<file path="src/rtl/uns_seq_mult.sv">
// rtl/uns_seq_mult.sv - shift-and-add unsigned multiplier with BUSY/DONE handshake
// Optional MULT_EARLY_DONE_EN: finish as soon as no multiplier bits remain.
module uns_seq_mult #(
    parameter int A_WIDTH = 8,
    parameter int B_WIDTH = 8
) (
    input  logic                       SYS_CLOCK,
    input  logic                       FSM_RESET,
    input  logic                       GO,
    input  logic [A_WIDTH-1:0]         A,
    input  logic [B_WIDTH-1:0]         B,
    output logic [A_WIDTH+B_WIDTH-1:0] F_REG,
    output logic                       BUSY,
    output logic                       DONE
);

    localparam int PW = A_WIDTH + B_WIDTH;
    localparam int CW = $clog2(B_WIDTH) + 1;
    localparam logic [CW-1:0] CNT_LAST = CW'(B_WIDTH - 1);

    typedef enum logic [1:0] {
        S_IDLE = 2'd0,
        S_RUN  = 2'd1,
        S_FIN  = 2'd2
    } state_t;

    state_t          r_state;
    logic [PW-1:0]   r_a_reg;
    logic [PW-1:0]   r_acc;
    logic [B_WIDTH-1:0] r_b_reg;
    logic [CW-1:0]   r_cnt;

    logic [PW-1:0]   w_acc_next;
    logic            w_last;

    assign w_acc_next = r_acc + (r_b_reg[0] ? r_a_reg : '0);

`ifdef MULT_EARLY_DONE_EN
    // Stop once the bit being consumed is the last non-zero one.
    assign w_last = (r_cnt == CNT_LAST) || (r_b_reg[B_WIDTH-1:1] == '0);
`else
    assign w_last = (r_cnt == CNT_LAST);
`endif

    always_ff @(posedge SYS_CLOCK) begin
        if (FSM_RESET) begin
            r_state <= S_IDLE;
            r_a_reg <= '0;
            r_b_reg <= '0;
            r_acc   <= '0;
            r_cnt   <= '0;
            F_REG   <= '0;
            BUSY    <= 1'b0;
            DONE    <= 1'b0;
        end else begin
            case (r_state)
                S_IDLE: begin
                    DONE <= 1'b0;
                    if (GO) begin
                        r_a_reg <= {{B_WIDTH{1'b0}}, A};
                        r_b_reg <= B;
                        r_acc   <= '0;
                        r_cnt   <= '0;
                        BUSY    <= 1'b1;
                        r_state <= S_RUN;
                    end else begin
                        BUSY    <= 1'b0;
                    end
                end
                S_RUN: begin
                    r_acc   <= w_acc_next;
                    r_a_reg <= r_a_reg << 1;
                    r_b_reg <= r_b_reg >> 1;
                    r_cnt   <= r_cnt + CW'(1);
                    BUSY    <= 1'b1;
                    if (w_last) begin
                        F_REG   <= w_acc_next;
                        DONE    <= 1'b1;
                        r_state <= S_FIN;
                    end
                end
                S_FIN: begin
                    BUSY    <= 1'b0;
                    DONE    <= 1'b0;
                    r_state <= S_IDLE;
                end
                default: begin
                    BUSY    <= 1'b0;
                    DONE    <= 1'b0;
                    r_state <= S_IDLE;
                end
            endcase
        end
    end

endmodule

</file>
<file path="config.mk">
export PLATFORM = asap7
export DESIGN_NAME = uns_seq_mult
export DESIGN_NICKNAME = d
export VERILOG_FILES = /design/src/rtl/uns_seq_mult.sv
export SDC_FILE = /design/constraint.sdc
export NUM_CORES = 1
export LEC_CHECK = 0
export ABC_CLOCK_PERIOD_IN_PS = 300
export BUFFER_PORTS_ARGS = -buffer_cell BUFx3_ASAP7_75t_R
export CORE_MARGIN = 2
export CORE_UTILIZATION = 55
export CORNER = BC
export CTS_CLUSTER_DIAMETER = 15
export DETAILED_ROUTE_END_ITERATION = 8
export PLACE_DENSITY = 0.84
export SYNTH_ARGS = -nofsm -noshare
export SYNTH_HDL_FRONTEND = slang
export SYNTH_SLANG_ARGS = --single-unit
</file>
<file path="constraint.sdc">
# times in ps, capacitances in fF
create_clock -name SYS_CLOCK -period 300 [get_ports SYS_CLOCK]
set_input_delay 30 -clock SYS_CLOCK [delete_from_list [all_inputs] [get_ports SYS_CLOCK]]
set_output_delay 30 -clock SYS_CLOCK [all_outputs]
set_load 5 [all_outputs]
</file>
<file path="asap7_excerpts/config.mk">
# Some lines of asap7/config.mk
# A value set with ?= is a default, which the design's own settings replace.
export DONT_USE_CELLS          = *x1p*_ASAP7* *xp*_ASAP7*
export DONT_USE_CELLS          += SDF* ICG*
export MIN_ROUTING_LAYER       ?= M2
export MIN_CLK_ROUTING_LAYER   ?= M4
export MAX_ROUTING_LAYER       ?= M7
</file>
<file path="asap7_excerpts/tech.lef">
# Some lines of asap7/lef/asap7_tech_1x_201209.lef
LAYER M2
  TYPE ROUTING ;
  DIRECTION HORIZONTAL ;
  WIDTH 0.018 ;
  PITCH 0.045 0.036 ;
END M2
LAYER M3
  TYPE ROUTING ;
  DIRECTION VERTICAL ;
  PITCH 0.036 ;
  WIDTH 0.018 ;
END M3
LAYER M4
  TYPE ROUTING ;
  DIRECTION HORIZONTAL ;
  PITCH 0.048 ;
  WIDTH 0.024 ;
END M4
LAYER M5
  TYPE ROUTING ;
  DIRECTION VERTICAL ;
  PITCH 0.048 ;
  WIDTH 0.024 ;
END M5
LAYER M6
  TYPE ROUTING ;
  DIRECTION HORIZONTAL ;
  PITCH 0.064 ;
  WIDTH 0.032 ;
END M6
LAYER M7
  TYPE ROUTING ;
  DIRECTION VERTICAL ;
  PITCH 0.064 ;
  WIDTH 0.032 ;
  TYPE ROUTING ;
  DIRECTION VERTICAL ;
END M7
# Some lines of asap7/lef/asap7sc7p5t_28_R_1x_220121a.lef
SITE asap7sc7p5t
  CLASS CORE ;
  SIZE 0.054 BY 0.270 ;
END asap7sc7p5t
</file>
<file path="asap7_excerpts/setRC.tcl">
# Some lines of asap7/setRC.tcl
# Resistance in kohm and capacitance in fF, per um of wire. Final timing uses extracted values instead.
set_layer_rc -layer M2 -resistance 4.62311E-02 -capacitance 1.84542E-01
set_layer_rc -layer M3 -resistance 3.63251E-02 -capacitance 1.53955E-01
set_layer_rc -layer M4 -resistance 2.03083E-02 -capacitance 1.89434E-01
set_layer_rc -layer M5 -resistance 1.93005E-02 -capacitance 1.71593E-01
set_layer_rc -layer M6 -resistance 1.18619E-02 -capacitance 1.76146E-01
set_layer_rc -layer M7 -resistance 1.25311E-02 -capacitance 1.47030E-01
set_wire_rc -signal -resistance 3.23151E-02 -capacitance 1.73323E-01
set_wire_rc -clock -resistance 5.13971E-02 -capacitance 1.44549E-01
</file>
<file path="asap7_excerpts/cells.lib">
/* An excerpt, not the whole library; the values are those that the flow read. Cells: for some kinds
   of gate, the type with the most total area after synthesis of the first run. Some cells of the
   worst setup path after synthesis of the first run are included. Delay tables are given for some
   arcs of that path. All files have the units and conditions of the first. Other cells, attributes
   and tables are omitted. */
/* asap7/lib/NLDM/asap7sc7p5t_AO_RVT_FF_nldm_211120.lib.gz */
library (asap7sc7p5t_AO_RVT_FF_nldm_211120) {
  delay_model : table_lookup;
  capacitive_load_unit (1,ff);
  leakage_power_unit : "1pW";
  time_unit : "1ps";
  voltage_unit : "1V";
  nom_temperature : 0;
  nom_voltage : 0.77;
  operating_conditions (PVT_0P77V_0C) {
    process : 1;
    temperature : 0;
    voltage : 0.77;
  }
  lu_table_template (delay_template_7x7_x1) {
    variable_1 : input_net_transition;
    variable_2 : total_output_net_capacitance;
  }
  cell (AO21x1_ASAP7_75t_R) {
    area : 0.08748;
    pin (Y) {
      direction : output;
      function : "(A1 * A2) + (B)";
      timing () {
        related_pin : "A2";
        timing_sense : positive_unate;
        timing_type : combinational;
        cell_rise (delay_template_7x7_x1) {
          index_1 ("5, 10, 20, 40, 80, 160, 320");
          index_2 ("0.72, 1.44, 2.88, 5.76, 11.52, 23.04, 46.08");
          values ( \
            "12.3905, 14.6609, 18.7278, 26.4243, 41.5564, 71.7318, 132", \
            "13.773, 16.0403, 20.1113, 27.8128, 42.9539, 73.1253, 133.401", \
            "15.9433, 18.2661, 22.3658, 30.0145, 45.1426, 75.31, 135.583", \
            "18.6427, 20.9522, 25.113, 32.9493, 48.1292, 78.3025, 138.572", \
            "22.2918, 24.644, 28.7704, 36.5386, 51.8416, 82.3442, 142.557", \
            "26.7957, 29.3292, 33.5759, 41.3537, 56.4963, 86.8103, 147.537", \
            "31.6977, 34.6586, 39.2014, 47.1008, 62.3716, 92.7601, 153.257" \
          );
        }
      }
    }
    pin (A1) {
      direction : input;
      capacitance : 0.620008;
    }
    pin (A2) {
      direction : input;
      capacitance : 0.634173;
    }
    pin (B) {
      direction : input;
      capacitance : 0.634463;
    }
  }
  cell (AOI211x1_ASAP7_75t_R) {
    area : 0.17496;
    leakage_power () {
      value : 49.4074;
    }
    pin (Y) {
      direction : output;
      function : "(!A1 * !B * !C) + (!A2 * !B * !C)";
    }
    pin (A1) {
      direction : input;
      capacitance : 0.91577;
    }
    pin (A2) {
      direction : input;
      capacitance : 0.997;
    }
    pin (B) {
      direction : input;
      capacitance : 0.975073;
    }
    pin (C) {
      direction : input;
      capacitance : 1.05968;
    }
  }
}
/* asap7/lib/NLDM/asap7sc7p5t_OA_RVT_FF_nldm_211120.lib.gz */
library (asap7sc7p5t_OA_RVT_FF_nldm_211120) {
  cell (OAI22x1_ASAP7_75t_R) {
    area : 0.1458;
    leakage_power () {
      value : 120.078;
    }
    pin (Y) {
      direction : output;
      function : "(!A1 * !A2) + (!B1 * !B2)";
    }
    pin (A1) {
      direction : input;
      capacitance : 1.19764;
    }
    pin (A2) {
      direction : input;
      capacitance : 1.33519;
    }
    pin (B1) {
      direction : input;
      capacitance : 1.10439;
    }
    pin (B2) {
      direction : input;
      capacitance : 1.24926;
    }
  }
}
/* asap7/lib/NLDM/asap7sc7p5t_SIMPLE_RVT_FF_nldm_211120.lib.gz */
library (asap7sc7p5t_SIMPLE_RVT_FF_nldm_250407) {
  lu_table_template (delay_template_7x7) {
    variable_1 : input_net_transition;
    variable_2 : total_output_net_capacitance;
  }
  cell (OR3x1_ASAP7_75t_R) {
    area : 0.08748;
    pin (Y) {
      direction : output;
      function : "(A) + (B) + (C)";
      timing () {
        related_pin : "B";
        timing_sense : positive_unate;
        timing_type : combinational;
        cell_fall (delay_template_7x7) {
          index_1 ("5, 10, 20, 40, 80, 160, 320");
          index_2 ("0.72, 1.44, 2.88, 5.76, 11.52, 23.04, 46.08");
          values ( \
            "19.2169, 21.7814, 26.0397, 33.4254, 47.1044, 73.8192, 127.044", \
            "20.2748, 22.8326, 27.0857, 34.4821, 48.1633, 74.8882, 128.115", \
            "22.4748, 25.0305, 29.2927, 36.6892, 50.3726, 77.0935, 130.352", \
            "25.9875, 28.6273, 33.0291, 40.5594, 54.3197, 81.0686, 134.302", \
            "31.447, 34.216, 38.7115, 46.3394, 60.2711, 87.1582, 140.417", \
            "40.3625, 43.3191, 47.9924, 55.8124, 69.782, 96.7108, 150.181", \
            "54.7927, 58.0733, 63.2417, 71.4313, 85.6963, 112.686, 165.906" \
          );
        }
      }
    }
    pin (A) {
      direction : input;
      capacitance : 0.653695;
    }
    pin (B) {
      direction : input;
      capacitance : 0.613187;
    }
    pin (C) {
      direction : input;
      capacitance : 0.646268;
    }
  }
  cell (XNOR2x2_ASAP7_75t_R) {
    area : 0.16038;
    cell_leakage_power : 154.365;
    leakage_power () {
      value : 154.365;
    }
    pin (Y) {
      direction : output;
      function : "(A * B) + (!A * !B)";
    }
    pin (A) {
      direction : input;
      capacitance : 1.08224;
    }
    pin (B) {
      direction : input;
      capacitance : 1.01434;
    }
  }
}
/* asap7/lib/NLDM/asap7sc7p5t_SEQ_RVT_FF_nldm_220123.lib */
library (asap7sc7p5t_SEQ_RVT_FF_nldm_220123) {
  lu_table_template (delay_template_7x7) {
    variable_1 : input_net_transition;
    variable_2 : total_output_net_capacitance;
  }
  cell (DFFHQNx1_ASAP7_75t_R) {
    area : 0.2916;
    leakage_power () {
      value : 150.698;
    }
    pin (QN) {
      direction : output;
      function : "IQN";
      timing () {
        related_pin : "CLK";
        timing_sense : non_unate;
        timing_type : rising_edge;
        cell_fall (delay_template_7x7) {
          index_1 ("5, 10, 20, 40, 80, 160, 320");
          index_2 ("0.72, 1.44, 2.88, 5.76, 11.52, 23.04, 46.08");
          values ( \
            "32.221, 35.789, 41.5655, 50.4255, 65.2031, 92.4605, 145.878", \
            "33.746, 37.3171, 43.095, 51.954, 66.7169, 93.9906, 147.409", \
            "36.461, 40.0331, 45.8049, 54.6668, 69.46, 96.7046, 150.123", \
            "40.3932, 43.9543, 49.7248, 58.5865, 73.3693, 100.627, 154.045", \
            "45.564, 49.1282, 54.8955, 63.7651, 78.5317, 105.809, 159.231", \
            "52.3004, 55.8437, 61.6145, 70.4879, 85.2735, 112.537, 165.966", \
            "60.604, 64.1543, 69.9242, 78.7897, 93.5819, 120.861, 174.31" \
          );
        }
      }
    }
    pin (CLK) {
      direction : input;
      capacitance : 0.52201;
    }
    pin (D) {
      direction : input;
      capacitance : 0.62135;
    }
    ff (IQN,IQNN) {
      clocked_on : "CLK";
      next_state : "!D";
    }
  }
}
</file>
=== Cells and area after synthesis of the first run, for the excerpt's cell types ===
{| class="wikitable"
|+ Cells by type
! cell type !! count !! area of all instances (um^2)
|-
| DFFHQNx1 || 64 || 18.662
|-
| OAI22x1 || 28 || 4.082
|-
| XNOR2x2 || 22 || 3.528
|-
| AOI211x1 || 16 || 2.799
|-
| AO21x1 || 19 || 1.662
|-
| OR3x1 || 9 || 0.787
|-
| other types (29) || 287 || 28.344
|-
| all cells || 445 || 59.865
|}

=== Cell delays on the worst setup path before layout of the first run ===
Ideal clock, no wire load.

* Path kind: flip-flop to flip-flop
* Launch clock arrival: 0.0 ps

{| class="wikitable"
|+ Arcs
! cell type !! timing arc !! transitions !! slew at the input (ps) !! load (fF) !! cell delay (ps)
|-
| DFFHQNx1 || CLK->QN || rise->fall || 0.0 || 2.60 || 38.9
|-
| BUFx12f || A->Y || fall->fall || 23.3 || 12.10 || 19.5
|-
| BUFx12f || A->Y || fall->fall || 10.1 || 9.11 || 14.9
|-
| BUFx12f || A->Y || fall->fall || 8.2 || 10.50 || 14.7
|-
| BUFx2 || A->Y || fall->fall || 8.9 || 8.44 || 23.9
|-
| OR3x1 || B->Y || fall->fall || 23.7 || 2.90 || 30.0
|-
| FAx1 || B->CON || fall->rise || 19.5 || 2.70 || 29.7
|-
| OA211x2 || A2->Y || rise->rise || 48.7 || 0.65 || 26.7
|-
| OR3x1 || A->Y || rise->rise || 8.6 || 2.20 || 15.2
|-
| AND2x2 || A->Y || rise->rise || 15.4 || 1.16 || 16.1
|-
| OA31x2 || A3->Y || rise->rise || 7.7 || 2.12 || 20.4
|-
| AO21x1 || A2->Y || rise->rise || 11.8 || 1.01 || 15.1
|-
| XNOR2x2 || B->Y || rise->fall || 9.5 || 2.34 || 27.3
|-
| OAI22x1 || B1->Y || fall->rise || 10.8 || 0.62 || 10.2
|}

* Data arrival time: 302.4 ps
* Data required time: 287.4 ps
* Setup slack: -15.1 ps

==> results.py, run 1 <==
metrics = {
    "synthesis": {
        "synth_async_sr_flop_share": 0,
        "synth_area_per_cell_um2": 0.1345,
        "yosys_warnings": 1,
        "portion_of_the_post_synthesis_area_used_by_sequential_elements": 0.3117,
        "synth-compound-area-share": 0.3195,
        "synthXorXnorAreaFrac": 0.1006,
        "netlist_instances": 445,
        "combinational_family_with_the_most_area_after_synthesis": "compound AO/OA/AOI/OAI gates",
        "synthDistinctLibCells": 35,
        "post_synth_and_or_nand_nor_area_fraction": 0.1473,
        "synth_adder_area_share": 0.01875,
        "syn-num-nets": 465,
        "post_synth_instance_area_um2": 59.87,
        "synth_seq_cells": 64,
        "ys.flop_type": "DFFHQNx1_ASAP7_75t_R",
    },
    "min_path": {
        "hold_crit_path_type": "in -> reg",
    },
    "setup_path": {
        "setup.worst_path.class": "reg -> reg",
        "crit_fanout": 29,
        "worst_setup_path_start_kind": "register",
        "worstPathArrival_ps": 320,
        "required_time_of_the_critical_path_ps": 334,
        "critPathCaptureType": "register",
    },
    "timing": {
        "finalSetupTns_ps": 0,
        "setup_viol_count_final": 0,
        "fin_worst_skew_ps": 3.794,
        "layout_setup_ws_ps": 13.93,
        "hold_vio_cnt_final": 0,
        "slew_headroom": 0.7500,
        "timing.fmax_mhz": 3496,
        "timing.final.max_slew_violations": 0,
        "layout_min_cycle_time_ps": 286.1,
        "rsz_0062_raised_after_global_routing": "no",
        "worstMarginPinSlew_ps": 79.99,
        "timing.final.crit_share": 0.9536,
    },
    "placed_design": {
        "place_area_um2": 61.98,
        "post-dp-hpwl_um": 790,
        "finalWeightedCongestion": 0.5741,
        "dp_worst_setup_slack_ps": 24.26,
        "placedCellCount": 520,
        "io_buffer_count": 36,
    },
    "detailed_routing": {
        "post-route-drc-count": 0,
        "drt-m2-wl_um": 408,
        "wirelength_mm": 1.052,
        "vias": 3928,
        "wire_per_inst_um": 1.959,
        "detail_route.first_pass.iterations": 4,
        "m4_wirelength_um": 102,
        "via_per_inst": 7.315,
        "drtIter0Drc": 103,
        "m3_wirelength_um": 521,
        "antenna_violating_nets_post_route": 0,
    },
    "clock_network": {
        "clockBufferDepth": 2,
        "clkLatencyLatePin_ps": 46,
        "cts-root-buf": "BUFx2_ASAP7_75t_R",
        "cts.sinks": 64,
        "cts.clk_slew.worst_paths_ps": 24,
        "cts-buffers-inserted": 9,
        "tritoncts": "built",
        "cts.htree.levels": 3,
    },
    "die": {
        "design.die.area_um2": 208.3,
        "core_um2": 106.4,
        "ioPinCount": 37,
        "die_width_um": 14.43,
        "die-height_um": 14.43,
        "rows": 38,
        "start_util": 0.5628,
    },
    "cells_and_area": {
        "syn_to_final_growth_pct": 6.357,
        "final_cell_mix": "64 x DFFHQNx1_ASAP7_75t_R, 46 x INVx1_ASAP7_75t_R, 44 x BUFx3_ASAP7_75t_R",
        "mostFrequentLayoutCell": "DFFHQNx1_ASAP7_75t_R",
        "finish.cell_count_without_fillers": 537,
        "num-nets-final": 477,
        "antenna_cells_inserted": 0,
        "design_area_um2": 63.67,
        "drive_above_1_share": 0.3753,
    },
    "power": {
        "post-layout-total-power_uw": 652.8,
        "cellPowerDensity_nw_per_um2": 10250,
        "ir_worst_vdd_mv": 3.869,
        "leakage_dissipation_uw": 0.03900,
    },
    "grt": {
        "grt_first_pass_wirelength_mm": 1.747,
        "grt_start_max_net_pins": 32,
        "globalRoute.totalOverflow": 0,
        "via_count_of_the_first_global_routing_pass": 3708,
        "grtUsageTotal": 0.06206,
    },
    "run_status": {
        "outcome": "finished, final reports clean",
    },
    "job": {
        "cap_viol_max_count": 0,
    },
}
## synthesized netlist by cell type, types with 2 or more instances
cell,number,area share
AOI211x1_ASAP7_75t_R,16,0.047
AND3x1_ASAP7_75t_R,4,0.0058
AOI22x1_ASAP7_75t_R,3,0.0073
NOR2x1_ASAP7_75t_R,24,0.035
BUFx3_ASAP7_75t_R,12,0.018
OA21x2_ASAP7_75t_R,19,0.032
OR3x1_ASAP7_75t_R,9,0.013
DFFHQNx1_ASAP7_75t_R,64,0.31
AO32x1_ASAP7_75t_R,13,0.025
BUFx12f_ASAP7_75t_R,3,0.013
XNOR2x2_ASAP7_75t_R,22,0.059
AND2x2_ASAP7_75t_R,13,0.019
BUFx2_ASAP7_75t_R,31,0.038
MAJx2_ASAP7_75t_R,7,0.015
AOI21x1_ASAP7_75t_R,19,0.037
OAI21x1_ASAP7_75t_R,4,0.0078
XNOR2x1_ASAP7_75t_R,5,0.015
AND4x1_ASAP7_75t_R,3,0.0051
AO21x1_ASAP7_75t_R,19,0.028
OR4x1_ASAP7_75t_R,2,0.0034
NAND3x1_ASAP7_75t_R,2,0.0054
XOR2x2_ASAP7_75t_R,9,0.024
NAND2x1_ASAP7_75t_R,24,0.035
OAI22x1_ASAP7_75t_R,28,0.068
OA211x2_ASAP7_75t_R,18,0.035
OR2x2_ASAP7_75t_R,14,0.020
INVx1_ASAP7_75t_R,46,0.034
AO31x2_ASAP7_75t_R,3,0.012
AO211x2_ASAP7_75t_R,2,0.0078
OA31x2_ASAP7_75t_R,2,0.0073
## through the flow
step	util	hold slack (ps)
detailed placement	0.5826	35.25
finish	0.5985	4.957
floorplan	-	32.62
global route	0.5985	1.858
global placement	0.5826	34.98
CTS	0.5985	2.958
## kinds of logic after synthesis
family / Yosys count
AOI/OAI and AO/OA: 148
xor gates and xnor gates: 37
adders and majority gates: 8
buffers and inverters: 92
DFF: 64
and+or+nand+nor: 96
## metal layers
metal  share of wire  GRT usage  vias to the layer above
M1                 -          -                     1542
M4             0.097    0.02802                       26
M3              0.50     0.1218                      184
M5             0.019    0.01395                        0
M2              0.39     0.1389                     2176
M7                 0          0                        -
M6                 0          0                        0
## cell type report
type                       instances  area, um^2
tap                               76       2.216
clock buffer                      14       1.473
clock inverter                     1     0.07290
fill                             520       42.70
multi-input combinational        289       35.09
timing repair buffer              47       4.141
inverter                          46       2.012
sequential                        64       18.66
## worst max-delay path, cell delays in order, from the launching register on
cell and delay [ps]:
DFFHQNx1_ASAP7_75t_R 65, BUFx6f_ASAP7_75t_R 28, NOR2x1_ASAP7_75t_R 20, XNOR2x1_ASAP7_75t_R 21, AO32x1_ASAP7_75t_R 27, OA222x2_ASAP7_75t_R 22
OA31x2_ASAP7_75t_R 22, AO32x1_ASAP7_75t_R 26, XNOR2x1_ASAP7_75t_R 20, OAI22x1_ASAP7_75t_R 12
## power breakdown
part           internal [uW]  switching, uW  leakage (uW)  total [uW]
clock network            110            115       0.00116         225
registers                330           14.9        0.0105         345
logic                   38.0           45.1        0.0274        83.1
## timing repair
item | 4_1_cts | 5_1_grt
hold buffers | 2 | 0
gates resized for setup | 0 | 0
endpoints found under the hold margin | 2 | 0
setup buffers | 0 | 0
## final timing paths
kind / startpoint / endpoint / slack [ps] / cells past startpoint
max: r_b_reg[0] / r_acc[14] / 14 / 9
min: A[0] / r_a_reg[0] / 5 / 3
max reg2reg: r_b_reg[0] / r_acc[14] / 14 / 9
min reg2reg: r_cnt[3] / r_cnt[3] / 36 / 1
Note: power is estimated with default switching activity, not from simulation.
==> inputs of run 2 (changes only) <==
--- a/config.mk
+++ b/config.mk
@@ -12,7 +12,7 @@
 export CORNER = BC
 export CTS_CLUSTER_DIAMETER = 15
 export DETAILED_ROUTE_END_ITERATION = 8
-export PLACE_DENSITY = 0.84
+export PLACE_DENSITY = 0.79
 export SYNTH_ARGS = -nofsm -noshare
 export SYNTH_HDL_FRONTEND = slang
 export SYNTH_SLANG_ARGS = --single-unit
==> constraint.sdc (replaced) <==
# times in ps, capacitances in fF
create_clock -name SYS_CLOCK -period 300 [get_ports SYS_CLOCK]
set_input_delay 30 -clock SYS_CLOCK [delete_from_list [all_inputs] [get_ports SYS_CLOCK]]
set_output_delay 30 -clock SYS_CLOCK [all_outputs]
set_load 2 [all_outputs]
==> run 2 against run 1 <==
Worst setup slack better by 13 ps. Flip-flop and latch count unchanged. Routed wire length up 1.1%. Clock skew fell by 0.21 ps. Non-clock buffer count grew 1. Via count grew 0.36%. Critical path depth unchanged. Sequential share of layout area rose by 0.11 points. Core utilization fell by 0.22 points. Cell area fell by 0.37%. Clock power shrank 15%. Critical path type unchanged. Critical endpoint unchanged.
==> results.py, run 2 (synthesis gave the netlist of run 1 again) <==
metrics = {
    "power": {
        "leakage_dissipation_uw": 0.03878,
        "cellPowerDensity_nw_per_um2": 9784,
        "p_int_uw": 451.1,
        "seq_power_share": 0.555,
        "share_clk_of_total_power": 0.310,
        "portion_of_total_power_attributed_to_combinational_logic": 0.135,
        "netsw_uw": 169.6,
        "switch_share": 0.2732,
        "ir_worst_vdd_mv": 2.980,
    },
    "grt": {
        "grt_start_max_net_pins": 32,
        "via_count_of_the_first_global_routing_pass": 3590,
        "grt_first_pass_wirelength_mm": 1.735,
        "globalRoute.totalOverflow": 0,
        "grtUsageTotal": 0.06190,
    },
    "die": {
        "ioPinCount": 37,
        "rows": 38,
        "die_width_um": 14.43,
        "design.die.area_um2": 208.3,
        "start_util": 0.5628,
        "die-height_um": 14.43,
        "core_um2": 106.4,
    },
    "timing": {
        "hold_vio_cnt_final": 0,
        "timing.final.crit_share": 0.9088,
        "timing.final.max_slew_violations": 0,
        "fin_worst_skew_ps": 3.587,
        "timing.fmax_mhz": 3668,
        "worstMarginPinSlew_ps": 84.30,
        "setup_viol_count_final": 0,
        "slew_headroom": 0.7366,
        "layout_min_cycle_time_ps": 272.6,
        "finalSetupTns_ps": 0,
        "rsz_0062_raised_after_global_routing": "no",
    },
    "detailed_routing": {
        "antenna_violating_nets_post_route": 0,
        "vias": 3942,
        "detail_route.first_pass.iterations": 4,
        "drt-m2-wl_um": 423,
        "m4_wirelength_um": 117,
        "drtIter0Drc": 137,
        "post-route-drc-count": 0,
        "via_per_inst": 7.341,
        "m3_wirelength_um": 501,
        "wirelength_mm": 1.064,
        "wire_per_inst_um": 1.981,
    },
    "clock_network": {
        "cts.repair_timing.setup_buffer_count": 0,
        "cts.sinks": 64,
        "cts-root-buf": "BUFx2_ASAP7_75t_R",
        "clockBufferDepth": 2,
        "post_cts_resize_count": 0,
        "tritoncts": "built",
        "cts.clk_slew.worst_paths_ps": 22,
        "cts_hold_buffers": 2,
        "cts-buffers-inserted": 9,
        "clkLatencyLatePin_ps": 45,
        "cts.htree.levels": 3,
    },
    "setup_path": {
        "worst_setup_path_start_kind": "register",
        "worstPathCellList": "BUFx6f > NOR2x1 > XNOR2x1 > AO32x1 > OA222x2 > OA31x2 > AO32x1 > XNOR2x1 > OAI22x1",
        "crit_start": "r_b_reg[0]",
        "library_cell_contributing_the_largest_single_delay_on_the_critical_path": "DFFHQNx1_ASAP7_75t_R",
        "critPathCaptureType": "register",
        "rr_startpoint": "r_b_reg[0]",
        "worstPathArrival_ps": 306,
        "crit_fanout": 28,
        "worst_path_max_stage_delay_ps": 55,
        "timing.critical_path.max_delay_family": "compound AO/OA/AOI/OAI gates",
        "setup.worst_path.class": "reg -> reg",
        "required_time_of_the_critical_path_ps": 333,
        "timing.critical_path.buf_inv": 1,
    },
    "cells_and_area": {
        "num-nets-final": 478,
        "syn_to_final_growth_pct": 5.968,
        "antenna_cells_inserted": 0,
        "mostFrequentLayoutCell": "DFFHQNx1_ASAP7_75t_R",
        "multi_input_area_um2": 35.09,
        "drive_above_1_share": 0.3753,
        "area.sequential_um2": 18.66,
        "finalCoreUtilization": 0.5964,
        "fillers": 550,
        "final_cell_mix": "64 x DFFHQNx1_ASAP7_75t_R, 46 x INVx1_ASAP7_75t_R, 45 x BUFx3_ASAP7_75t_R",
    },
    "placed_design": {
        "io_buffer_count": 36,
        "post-dp-hpwl_um": 800.3,
        "finalWeightedCongestion": 0.5625,
    },
    "min_path": {
        "min_from": "B[7]",
        "hold_crit_path_type": "in -> reg",
    },
    "job": {
        "cap_viol_max_count": 0,
    },
    "run_status": {
        "outcome": "finished, final reports clean",
    },
}
==> run 2: changes by cell type in the layout (fill, tap and decap cells not counted) <==
cell / previous run / this run
BUFx4f_ASAP7_75t_R: 3 / 1
BUFx2_ASAP7_75t_R: 11 / 14
INVx3_ASAP7_75t_R: 1 / 0
BUFx12_ASAP7_75t_R: 2 / 1
BUFx3_ASAP7_75t_R: 44 / 45
==> run 2: layout make-up <==
| type | count | share of cell area |
|---|---|---|
| Inverter | 46 | 0.03172 |
| Clock buffer | 14 | 0.01931 |
| Sequential cell | 64 | 0.2942 |
| Timing Repair Buffer | 48 | 0.06665 |
| Multi-Input combinational cell | 289 | 0.5532 |
| Tap cell | 76 | 0.03493 |
==> run 2: path summary, 6_finish.rpt <==
| check | endpoint | slack (ps) | cells past startpoint |
|---|---|---|---|
| max | r_acc[14] | 27 | 9 |
| min | r_b_reg[7] | 5 | 3 |
| max reg2reg | r_acc[14] | 27 | 9 |
| min reg2reg | r_cnt[3] | 36 | 1 |
==> run 2: power groups by stage <==
stage	combinational, uW	sequential [uW]	clock (uW)
floorplan	86.8	348	0
global placement	82.6	357	0
detailed placement	83.5	357	0
CTS	84.2	344	193
global route	87.6	345	205
finish	84.1	344	192
==> run 2: routing by layer <==
layer | vias up | global-route usage | share of wire
M7 | - | 0 | 0
M5 | 0 | 0.01414 | 0.021
M6 | 0 | 0 | 0
M3 | 219 | 0.1183 | 0.47
M2 | 2153 | 0.1429 | 0.40
M4 | 28 | 0.02708 | 0.11
M1 | 1542 | - | -
==> run 2: worst min-delay path, cell delays in order <==
cell,delay [ps]
BUFx2_ASAP7_75t_R,10
BUFx3_ASAP7_75t_R,11
AO32x1_ASAP7_75t_R,13
==> run 2: metrics by stage <==
step	hold WS, ps	area, um^2	setup slack (ps)	total power, uW	cells
after floorplan	32.62	59.91	0.1450	435.2	445
after global placement	34.90	62.07	39.37	439.5	521
after detailed placement	35.37	62.07	35.74	440.7	521
after CTS	4.436	63.44	31.65	622.0	537
after global routing	2.393	63.44	21.44	638.2	537
final	5.464	63.44	27.36	620.7	537
==> inputs of run 3 (changes only) <==
--- a/config.mk
+++ b/config.mk
@@ -5,14 +5,15 @@
 export SDC_FILE = /design/constraint.sdc
 export NUM_CORES = 1
 export LEC_CHECK = 0
+export ABC_AREA = 1
 export ABC_CLOCK_PERIOD_IN_PS = 300
 export BUFFER_PORTS_ARGS = -buffer_cell BUFx3_ASAP7_75t_R
 export CORE_MARGIN = 2
-export CORE_UTILIZATION = 55
+export CORE_UTILIZATION = 54
 export CORNER = BC
 export CTS_CLUSTER_DIAMETER = 15
 export DETAILED_ROUTE_END_ITERATION = 8
-export PLACE_DENSITY = 0.79
+export PLACE_DENSITY = 0.78
 export SYNTH_ARGS = -nofsm -noshare
 export SYNTH_HDL_FRONTEND = slang
 export SYNTH_SLANG_ARGS = --single-unit
==> run 3 against run 2 <==
Flip-flop and latch count did not move. Critical path depth rose by 1. Die area fell by 2.5%. Clock skew rose by 1.0 ps. Total power rose by 13%. Area after synthesis fell by 5.3%. Maximum frequency rose by 7.5%. Final cell count rose by 9.9%. Count of clock-buffer cells in the layout did not move. Non-clock buffer count fell by 4. Register-to-register slack improved by 19 ps.
==> results.py, run 3 <==
metrics = {
    "run_status": {
        "outcome": "finished, final reports clean",
    },
    "clock_network": {
        "cts-buffers-inserted": 9,
        "tritoncts": "built",
        "post_cts_resize_count": 0,
        "cts.sinks": 64,
        "cts.repair_timing.setup_buffer_count": 0,
        "cts.htree.levels": 3,
        "cts_hold_buffers": 2,
        "cts-root-buf": "BUFx2_ASAP7_75t_R",
        "clkLatencyLatePin_ps": 46,
        "cts.clk_slew.worst_paths_ps": 26,
        "clockBufferDepth": 2,
    },
    "detailed_routing": {
        "wire_per_inst_um": 1.776,
        "drtIter0Drc": 123,
        "post-route-drc-count": 0,
        "detail_route.first_pass.iterations": 2,
        "antenna_violating_nets_post_route": 0,
        "wirelength_mm": 1.048,
        "via_per_inst": 6.639,
        "vias": 3917,
    },
    "timing": {
        "finalSetupTns_ps": 0,
        "timing.fmax_mhz": 3944,
        "layout_min_cycle_time_ps": 253.5,
        "worstMarginPinSlew_ps": 106.1,
        "timing.final.max_slew_violations": 0,
        "setup_viol_count_final": 0,
        "rsz_0062_raised_after_global_routing": "no",
        "layout_setup_ws_ps": 46.48,
        "timing.final.crit_share": 0.8451,
        "hold_vio_cnt_final": 0,
        "fin_hold_ws_ps": 4.957,
        "fin_worst_skew_ps": 4.613,
        "slew_headroom": 0.6683,
    },
    "synthesis": {
        "synth_area_per_cell_um2": 0.1199,
        "portion_of_the_post_synthesis_area_used_by_sequential_elements": 0.3290,
        "ys.flop_type": "DFFHQNx1_ASAP7_75t_R",
        "yosys-top-cells-area": "DFFHQNx1_ASAP7_75t_R 33%, NAND2x1_ASAP7_75t_R 8.9%, XOR2x2_ASAP7_75t_R 7.4%",
        "synth.top_cell.area_share": 0.3290,
        "synth_seq_cells": 64,
        "post_synth_instance_area_um2": 56.72,
        "synthDistinctLibCells": 27,
        "synth_top_cells_by_count": "89 x INVx1_ASAP7_75t_R, 64 x DFFHQNx1_ASAP7_75t_R, 58 x NAND2x1_ASAP7_75t_R",
        "post-synth-top-count-cell": "INVx1_ASAP7_75t_R",
        "synth_async_sr_flop_share": 0,
        "yosys_warnings": 1,
        "netlist_instances": 473,
        "synthDominantAreaCellType": "DFFHQNx1_ASAP7_75t_R",
        "syn-num-nets": 493,
    },
    "placed_design": {
        "finalWeightedCongestion": 0.5853,
        "place_area_um2": 60.93,
        "io_buffer_count": 36,
        "dp_worst_setup_slack_ps": 52.54,
        "placedCellCount": 572,
        "post-dp-hpwl_um": 838.1,
    },
    "setup_path": {
        "worstPathArrival_ps": 286,
        "r2r_setup_slack_ps": 46,
        "reg2reg_depth": 10,
        "timing.rr.end": "r_acc[10]",
        "worst_setup_path_start_kind": "register",
        "crit_fanout": 18,
        "rr_startpoint": "r_b_reg[0]",
        "required_time_of_the_critical_path_ps": 333,
        "setup.worst_path.class": "reg -> reg",
        "crit_start": "r_b_reg[0]",
        "critPathCaptureType": "register",
        "cp-endpoint": "r_acc[10]",
    },
    "power": {
        "portion_of_total_power_attributed_to_combinational_logic": 0.126,
        "leakage_dissipation_uw": 0.04034,
        "ir_worst_vdd_mv": 5.545,
        "cellPowerDensity_nw_per_um2": 11140,
        "switch_share": 0.2650,
        "p_int_uw": 515.6,
        "netsw_uw": 185.9,
        "seq_power_share": 0.496,
        "share_clk_of_total_power": 0.378,
    },
    "cells_and_area": {
        "final_cell_mix": "89 x INVx1_ASAP7_75t_R, 64 x DFFHQNx1_ASAP7_75t_R, 58 x NAND2x1_ASAP7_75t_R",
        "antenna_cells_inserted": 0,
        "design_area_um2": 62.97,
        "num-nets-final": 531,
        "finish.cell_count_without_fillers": 590,
        "drive_above_1_share": 0.2267,
        "syn_to_final_growth_pct": 11.03,
        "mostFrequentLayoutCell": "INVx1_ASAP7_75t_R",
    },
    "die": {
        "die_width_um": 14.25,
        "die-height_um": 14.25,
        "ioPinCount": 37,
        "start_util": 0.5592,
        "core_um2": 101.4,
        "design.die.area_um2": 203.0,
        "rows": 37,
    },
    "job": {
        "cap_viol_max_count": 0,
    },
    "grt": {
        "via_count_of_the_first_global_routing_pass": 3814,
        "grt_first_pass_wirelength_mm": 1.746,
        "grtUsageTotal": 0.06611,
        "grt_start_max_net_pins": 26,
        "globalRoute.totalOverflow": 0,
    },
    "min_path": {
        "hold_crit_path_type": "in -> reg",
    },
}
run 3: worst max-delay path: stages, from the launching register on:
cell and delay [ps]:
DFFHQNx1_ASAP7_75t_R 39, BUFx3_ASAP7_75t_R 36, NOR2x2_ASAP7_75t_R 18, NAND2x2_ASAP7_75t_R 14
FAx1_ASAP7_75t_R 22, NAND3x1_ASAP7_75t_R 26, OAI21x1_ASAP7_75t_R 20, AOI21x1_ASAP7_75t_R 17
OAI21x1_ASAP7_75t_R 12, XNOR2x1_ASAP7_75t_R 21, OAI21x1_ASAP7_75t_R 11
run 3: logic make-up (layout without fill, tap and decap cells):
| logic type | count (synthesis) | in the layout | share of synthesized area |
|---|---|---|---|
| DFF | 64 | 64 | 0.3290 |
| buffers and inverters | 108 | 151 | 0.09923 |
| AOI/OAI and AO/OA | 141 | 141 | 0.2681 |
| adders and majority gates | 1 | 1 | 0.003599 |
| and+or+nand+nor | 130 | 130 | 0.2175 |
| xor gates and xnor gates | 29 | 29 | 0.08252 |
run 3: worst min-delay path by stage:
stage,startpoint,slack (ps),to,cells after the start
5_1_grt,B[7],1,r_b_reg[7],3
3_5_place_dp,r_acc[8],36,r_acc[8],1
6_report,B[7],5,r_b_reg[7],3
2_1_floorplan,A[0],32,r_a_reg[0],1
3_3_place_gp,r_a_reg[15],36,r_a_reg[15],1
4_1_cts,B[7],4,r_b_reg[7],3
run 3: routing by layer:
metal	vias to the layer above	track usage	share of wire	wire length, um
M7	-	0	0	0
M6	0	0	0	0
M5	0	0.01943	0.031	32
M4	34	0.02391	0.078	82
M3	178	0.1403	0.51	537
M2	2102	0.1365	0.38	395
M1	1603	-	-	-
run 3: area by class of cell:
class	count	area [um^2]
clock buffer	14	1.706
clock inverter	2	0.1895
fill	545	38.45
inverter	91	4.010
multi-input combinational	301	32.43
sequential	64	18.66
tap	74	2.158
timing repair buffer	44	3.820
run 3: stage by stage:
stage	power (uW)	utilization
3_3_place_gp	447.4	0.6008
2_1_floorplan	438.3	-
3_5_place_dp	448.6	0.6008
4_1_cts	703.2	0.6209
6_report	701.5	0.6209
5_1_grt	718.9	0.6209
run 3: power groups by stage:
stage	Sequential, uW	Clock, uW	Combinational [uW]
detailed placement	361	0	87.8
global route	349	277	92.7
finish	348	265	88.5
global placement	361	0	86.8
CTS	348	267	88.6
floorplan	360	0	78.3
